[src/rtl/mdu_pkg.sv]
// Shared definitions for the iterative multiply/divide unit.
// Op encodings, FSM states and the default datapath width.
package mdu_pkg;

    localparam int XLEN_DEFAULT = 32;

    typedef enum logic [1:0] {
        OP_MULT  = 2'b00,
        OP_MULTU = 2'b01,
        OP_DIV   = 2'b10,
        OP_DIVU  = 2'b11
    } op_e;

    typedef enum logic [1:0] {
        IDLE = 2'b00,
        CALC = 2'b01,
        FIX  = 2'b10,
        DONE = 2'b11
    } state_e;

endpackage

[src/rtl/mul_div_unit_cond_negate.sv]
// Conditional two's-complement negation, purely combinational.
module cond_negate #(
    parameter int W = 32
) (
    input  logic         neg,
    input  logic [W-1:0] a,
    output logic [W-1:0] y
);

    assign y = neg ? (~a + W'(1)) : a;

endmodule

[src/rtl/mul_div_unit.sv]
// Iterative MULT/MULTU/DIV/DIVU unit owning HI/LO.
// Shift-add multiply, restoring divide, sign fix-up in a final step.
module mul_div_unit
    import mdu_pkg::*;
#(
    parameter int XLEN  = XLEN_DEFAULT,
    parameter int ITERS = XLEN
) (
    input  logic            clk,
    input  logic            rst_n,
    input  logic            start,
    input  logic [1:0]      op,
    input  logic [XLEN-1:0] rs_val,
    input  logic [XLEN-1:0] rt_val,
    input  logic            mthi,
    input  logic            mtlo,
    input  logic [XLEN-1:0] wdata,
    output logic            busy,
    output logic            done,
    output logic            div_by_zero,
    output logic [XLEN-1:0] hi,
    output logic [XLEN-1:0] lo
);

    localparam int CW = $clog2(ITERS + 1);

    state_e              state_q, state_d;
    logic                is_div_q, neg_res_q, neg_rem_q, dz_q;
    logic [2*XLEN-1:0]   acc_q;
    logic [XLEN-1:0]     rem_q, a_q, hi_q, lo_q;
    logic [CW-1:0]       cnt_q;
    logic                done_q, dbz_q;

    logic                is_signed, is_div, dz, last;
    logic                neg_rs, neg_rt;
    logic [XLEN-1:0]     rs_abs, rt_abs;
    logic [XLEN:0]       mul_sum, div_sh;
    logic                div_ok;
    logic [2*XLEN-1:0]   prod_fix;
    logic [XLEN-1:0]     quo_fix, rem_fix;

    assign is_signed = (op == OP_MULT) || (op == OP_DIV);
    assign is_div    = (op == OP_DIV) || (op == OP_DIVU);
    assign dz        = is_div && (rt_val == '0);
    assign last      = (cnt_q == CW'(ITERS - 1));
    assign neg_rs    = is_signed && rs_val[XLEN-1];
    assign neg_rt    = is_signed && rt_val[XLEN-1];

    cond_negate #(.W(XLEN)) u_abs_rs (
        .neg(neg_rs), .a(rs_val), .y(rs_abs)
    );
    cond_negate #(.W(XLEN)) u_abs_rt (
        .neg(neg_rt), .a(rt_val), .y(rt_abs)
    );
    cond_negate #(.W(2*XLEN)) u_fix_prod (
        .neg(neg_res_q), .a(acc_q), .y(prod_fix)
    );
    cond_negate #(.W(XLEN)) u_fix_quo (
        .neg(neg_res_q), .a(acc_q[XLEN-1:0]), .y(quo_fix)
    );
    cond_negate #(.W(XLEN)) u_fix_rem (
        .neg(neg_rem_q), .a(rem_q), .y(rem_fix)
    );

    // acc low half holds the multiplier / dividend shifting out,
    // product bits or quotient bits shift in behind it.
    assign mul_sum = {1'b0, acc_q[2*XLEN-1:XLEN]}
                   + (acc_q[0] ? {1'b0, a_q} : '0);
    assign div_sh  = {rem_q, acc_q[XLEN-1]};
    assign div_ok  = (div_sh >= {1'b0, a_q});

    always_comb begin
        state_d = state_q;
        unique case (state_q)
            IDLE: if (start) state_d = dz ? DONE : CALC;
            CALC: if (last) state_d = FIX;
            FIX:  state_d = DONE;
            DONE: state_d = IDLE;
            default: state_d = IDLE;
        endcase
    end

    always_ff @(posedge clk or negedge rst_n) begin
        if (!rst_n) begin
            state_q <= IDLE;
        end else begin
            state_q <= state_d;
        end
    end

    always_ff @(posedge clk or negedge rst_n) begin
        if (!rst_n) begin
            is_div_q  <= 1'b0;
            neg_res_q <= 1'b0;
            neg_rem_q <= 1'b0;
            dz_q      <= 1'b0;
            acc_q     <= '0;
            rem_q     <= '0;
            a_q       <= '0;
            cnt_q     <= '0;
            hi_q      <= '0;
            lo_q      <= '0;
            done_q    <= 1'b0;
            dbz_q     <= 1'b0;
        end else begin
            done_q <= 1'b0;
            dbz_q  <= 1'b0;
            unique case (state_q)
                IDLE: begin
                    if (start) begin
                        is_div_q  <= is_div;
                        neg_res_q <= neg_rs ^ neg_rt;
                        neg_rem_q <= is_div && neg_rs;
                        dz_q      <= dz;
                        cnt_q     <= '0;
                        if (dz) begin
                            acc_q <= {{XLEN{1'b0}}, {XLEN{1'b1}}};
                            rem_q <= rs_val;
                        end else if (is_div) begin
                            a_q   <= rt_abs;
                            acc_q <= {{XLEN{1'b0}}, rs_abs};
                            rem_q <= '0;
                        end else begin
                            a_q   <= rs_abs;
                            acc_q <= {{XLEN{1'b0}}, rt_abs};
                        end
                    end else begin
                        if (mthi) hi_q <= wdata;
                        if (mtlo) lo_q <= wdata;
                    end
                end
                CALC: begin
                    cnt_q <= last ? '0 : cnt_q + CW'(1);
                    if (is_div_q) begin
                        rem_q <= div_ok
                               ? XLEN'(div_sh - {1'b0, a_q})
                               : div_sh[XLEN-1:0];
                        acc_q[XLEN-1:0] <= {acc_q[XLEN-2:0], div_ok};
                    end else begin
                        acc_q <= {mul_sum, acc_q[XLEN-1:1]};
                    end
                end
                FIX: begin
                    if (is_div_q) begin
                        acc_q[XLEN-1:0] <= quo_fix;
                        rem_q           <= rem_fix;
                    end else begin
                        acc_q <= prod_fix;
                    end
                end
                DONE: begin
                    done_q <= 1'b1;
                    dbz_q  <= dz_q;
                    lo_q   <= acc_q[XLEN-1:0];
                    hi_q   <= is_div_q ? rem_q
                                       : acc_q[2*XLEN-1:XLEN];
                end
                default: ;
            endcase
        end
    end

    assign busy        = (state_q != IDLE);
    assign done        = done_q;
    assign div_by_zero = dbz_q;
    assign hi          = hi_q;
    assign lo          = lo_q;

endmodule

[config.mk]
export PLATFORM = asap7
export DESIGN_NAME = mul_div_unit
export DESIGN_NICKNAME = d
export VERILOG_FILES = /design/src/rtl/mdu_pkg.sv /design/src/rtl/mul_div_unit_cond_negate.sv /design/src/rtl/mul_div_unit.sv
export SDC_FILE = /design/constraint.sdc
export NUM_CORES = 1
export LEC_CHECK = 0
export ABC_AREA = 0
export BUFFER_PORTS_ARGS = -buffer_cell BUFx3_ASAP7_75t_R
export CAP_MARGIN = 15
export CORE_UTILIZATION = 50
export CORNER = WC
export CTS_CLUSTER_DIAMETER = 8
export CTS_CLUSTER_SIZE = 24
export DETAILED_ROUTE_END_ITERATION = 10
export HOLD_SLACK_MARGIN = 3.0
export PLACE_DENSITY = 0.73
export SLEW_MARGIN = 30
export SYNTH_ARGS = -nofsm -noshare
export SYNTH_HDL_FRONTEND = slang
export SYNTH_SLANG_ARGS = --single-unit
[constraint.sdc]
# times in ps, capacitances in fF
create_clock -name clk -period 1020 [get_ports clk]
set_clock_uncertainty 20 [all_clocks]
set_input_delay 102 -clock clk [delete_from_list [all_inputs] [get_ports clk]]
set_output_delay 102 -clock clk [all_outputs]
set_load 2 [all_outputs]
; ---- Word level (Yosys, flattened, before mapping)
; Cells that the tools add are included.
[totals]
output_inout_bits = 67
ff_bits = 206
[classes]
addsub = 8
n_lt_le_gt_ge = 1
reduce_logical = 22
n_bitwise = 7
muxes = 38
n_eq_ne = 18
[op_table]
columns = operator, n
row1 = $mux 32, 23
row2 = $pmux 64 s3, 1
row3 = $add 32x1->32 const B, 4
row4 = $mux 64, 2
row5 = $not 32->32, 4
row6 = $pmux 32 s2, 2
row7 = $pmux 32 s3, 1
row8 = $add 64x1->64 const B, 1
row9 = $not 64->64, 1
row10 = $add 32x32->33, 1
row11 = $ge 33x32->1, 1
row12 = $logic_not 32->1, 1
row13 = $sub 32x32->32, 1
row14 = $ne 2x2->1 const B, 11
row15 = $mux 6, 2
row16 = $pmux 6 s2, 1
row17 = $reduce_and 3->1, 4
row18 = $eq 2x2->1 const B, 4
row19 = $pmux 2 s4, 1
row20 = $add 6x1->6 const B, 1
row21 = $eq 6x5->1 const B, 1
row22 = $mux 2, 3
row23 = $reduce_and 2->1, 3
row24 = $reduce_and 6->1, 1
row25 = other kinds (11), 19

; ---- Depth between registers and ports, before layout
[depth]
depth_word = 8
mapped_depth = 19
depth_no_buf = 14

; ---- Hierarchy
; Synthesis repeated with hierarchy kept, for this count alone.
[hier_totals]
cells_unflattened = 2973
hier_area_um2 = 366.512
[modules_own_cells]
columns = module, seq_area_each_um2, area_per_inst_um2, cells_each, instances
row1 = mul_div_unit, 78.090, 285.549, 2299, 1
row2 = cond_negate (u_abs_rs ...), 0.000, 13.195, 108, 4
row3 = cond_negate (u_fix_prod), 0.000, 28.183, 242, 1

; ---- Worst setup path before layout
; OpenSTA, ideal clock, no wires.
[synth_path]
path_kind = register to register
from = register acc_q[0]
to = register acc_q[55]
t_required_ps = 986.2
t_arrival_ps = 1016.6
n_path_buf = 6
period_less_slack_ps = 1050.4
path_stages_with_launch = 20
slack_ps = -30.4
path_cell_list = DFFASRHQNx1 -> BUFx2 -> BUFx2 -> BUFx2 -> BUFx2 -> BUFx2 -> BUFx2 -> NOR2x1 -> FAx1 -> AOI21x1 -> OA211x2 -> OAI21x1 -> AO22x1 -> AOI21x1 -> AO22x1 -> OA211x2 -> AOI221x1 -> OA211x2 -> XNOR2x2 -> AO222x2
[synth_via]
elab_chain_cells = 5
[synth_rtl]
columns = item, line_no
row1 = "start, declared", mul_div_unit.sv:29  ; logic [2*XLEN-1:0] acc_q;
row2 = "start signal, assigned", mul_div_unit.sv:117  ; acc_q <= {{XLEN{1'b0}}, {XLEN{1'b1}}};
row3 = "start signal, assigned", mul_div_unit.sv:121  ; acc_q <= {{XLEN{1'b0}}, rs_abs};
row4 = "start signal, assigned", mul_div_unit.sv:125  ; acc_q <= {{XLEN{1'b0}}, rt_abs};
row5 = $not 64->64, mul_div_unit_cond_negate.sv:10  ; assign y = neg ? (~a + W'(1)) : a;
row6 = $add 64x1->64, mul_div_unit_cond_negate.sv:10
row7 = $mux 64, mul_div_unit_cond_negate.sv:10
row8 = $mux 32, mul_div_unit.sv:144  ; if (is_div_q) begin
row9 = $pmux 64 s3 *, mul_div_unit.sv:108  ; unique case (state_q)
; Every way passes the cells marked *; elsewhere a longest branch is shown, timed or not. The select of a mux whose other input is x is not followed.
; A chain may end at the register's enable or synchronous reset.

; ---- Worst setup path in the final report
[layout_path]
from = register acc_q[0]
to = register acc_q[62]
; Same word-level chain as after synthesis.

==> flow_summary.toml <==
[global_route]
grtUsageTotal = 0.147
grt_pass1_wl_um = 13400
grt_max_degree = 88
overflow = 0
grt_pass1_vias = 22500

[route]
wl_m2_um = 3080
wl_per_cell_um = 3.07
via_per_inst = 8.83
drt-initial-drc-count = 784
wl_m3_um = 4310
drc = 0
wirelength_um = 9220
wl_m4_um = 1510
dr_total_vias = 26600
ant_nets = 0
first_pass_iters = 4

[critical_path]
crit_type = "flop to flop"
cp_max_fo = 29
critPathLaunchType = "flop"
critPathCaptureType = "flop"
cp.required_ps = 1106
arrival_ps = 964

[logic_synthesis]
yosysTopAreaCell = "DFFASRHQNx1"
synth_top_cells_by_area = "DFFASRHQNx1, XNOR2x2, AO21x1"
yosysTopAreaCellShare = 0.252
netlist-cell-type-count = 41
syn_avg_cell_area_um2 = 0.122
ys_warn_count = 1
synth_seq_cells = 206
ys_seq_area_frac = 0.252
synth_area_um2 = 310
synthCells = 2532

[clock_network]
hold_buffers = 28
path_clk_slew_ps = 23
clock_path_buffers = 3
htree_levels = 1
cts_inserted_buffers = 25
root_buffer = "BUFx8"
clk_latency_ps = 141
cts_setup_buffers = 0
cts.sinks = 206
cts_tree = "built"

[power]
p_per_area_mw_per_mm2 = 1410
p_leak_nw = 4920
vdd_ir_drop_max_mv = 1.14

[sta]
final-hold-violation-count = 0
max_freq_ghz = 1.14
whs_ps = 8.75
tightest_slew_ps = 220
maxSlewViolCount = 0
min_period_ps = 877
slew_headroom = 0.311
finalSetupViolations = 0
tns_ps = 0
final.period_utilization = 0.860
rsz0062_at_grt = "no"

[floorplan]
fp.dieW_um = 26.9
io_pins = 170
die_y_um = 26.9
start_util = 0.508
die_area_um2 = 723
placementRows = 91
core_um2 = 610

[layout]
final_common_cell = "INVx1"
fill_cells = 3185
multi_input_area_um2 = 205
seq_area_um2 = 78.1
layout_common_cells = "INVx1, AO21x1, DFFASRHQNx1, TIEHIx1, NAND2x1"
area_growth_pct = 11.1
finalNetCount = 2913
drive_gt1_frac = 0.407
n_antenna_cell = 0

[job]
maxCapViolations = 0

[placement]
io_buffers = 169
hpwl_um = 7180
gp_congestion = 0.643

[outcome]
status = "finished clean"

[worst_hold_path]
hold_class = "input port to flop"
==> power breakdown <==
group	internal [mW]	switching [mW]	total [mW]
Sequential	0.133	0.00440	0.138
Clock	0.137	0.101	0.239
Combinational	0.0528	0.0530	0.110
Total	0.323	0.159	0.487
==> sequential cells by signal, indices dropped and copies added (netlist names) <==
register / flops
a_q: 32
acc_q: 64
cnt_q: 6
div_by_zero: 1
done: 1
dz_q: 1
hi: 32
is_div_q: 1
lo: 32
neg_rem_q: 1
neg_res_q: 1
rem_q: 32
state_q: 2
==> area by class of cell <==
type                       count  area share
sequential                   206       0.227
tap                          182      0.0154
clock inverter                19     0.00889
inverter                     239      0.0305
clock buffer                  26      0.0225
multi-input combinational   1864       0.596
tie                          206      0.0262
timing repair buffer         266      0.0740
==> cells in the mapped netlist <==
cell / number
OA21x2: 173
AOI22x1: 11
FAx1: 2
INVx1: 239
AND3x1: 86
TIEHIx1: 1
AOI211x1: 8
OA211x2: 134
BUFx3: 2
OAI22x1: 4
AOI21x1: 66
MAJx2: 40
AO22x1: 23
AO32x1: 47
XOR2x2: 36
AO31x2: 3
AOI221x1: 4
XNOR2x2: 202
BUFx2: 220
NOR3x1: 4
NAND2x1: 204
OA221x2: 1
AO21x1: 215
NAND3x1: 4
AND5x1: 22
OR4x1: 25
OAI21x1: 39
OA222x2: 3
AND5x2: 2
AND2x2: 167
AO211x2: 2
AO222x2: 13
AO221x1: 45
OR5x1: 6
AND4x1: 44
OR3x1: 89
OA31x2: 5
OA22x2: 8
NOR2x1: 82
DFFASRHQNx1: 206
OR2x2: 45
==> worst max-delay path, stage by stage, from the launching register on <==
cell and delay (ps):
DFFASRHQNx1 163, BUFx5 102, BUFx3 99, NOR2x1 38
XNOR2x2 55, AND2x2 40, NAND2x1 16, AO21x1 36
OA22x2 43, OA21x2 33, OR4x1 52, OA211x2 59
XNOR2x2 44, AO221x1 39
==> per-stage QoR <==
stage | instance area [um2] | std cells | power (mW) | util | worst slack, ps
final | 344 | 3008 | 0.487 | 0.564 | 143
after floorplan | 319 | 2737 | 0.220 | - | 7.69
after CTS | 341 | 2996 | 0.483 | 0.559 | 157
after detailed placement | 328 | 2923 | 0.245 | 0.538 | 155
after global placement | 327 | 2913 | 0.244 | 0.535 | 165
after global routing | 344 | 3008 | 0.497 | 0.564 | 129
==> worst paths after layout <==
kind                           start        end  slack [ps]  depth (start not counted)
hold / removal             wdata[27]     lo[27]           9                          4
min in group asynchronous      rst_n   is_div_q          22                          4
hold reg to reg             cnt_q[5]   cnt_q[5]          64                          1
setup reg to reg            acc_q[0]  acc_q[62]         143                         13
setup / recovery            acc_q[0]  acc_q[62]         143                         13
max in group asynchronous      rst_n   rem_q[6]         751                          7
==> cell families after synthesis <==
logic type / Yosys count / synth area share
and+or+nand+nor: 780 / 0.229
adders and majority gates: 42 / 0.0183
DFF: 206 / 0.252
AOI/OAI and AO/OA: 804 / 0.291
buffers and inverters: 461 / 0.0860
other: 1 / 0.000141
xor gates and xnor gates: 238 / 0.123
==> routing by layer <==
layer	GRT usage	vias up	share of wire
M1	-	9187	-
M2	0.356	14600	0.33
M3	0.283	2492	0.47
M4	0.0474	240	0.16
M5	0.0322	10	0.033
M6	0	0	0.0013
M7	0.000154	-	0
Note: power is estimated with default switching activity, not from simulation.
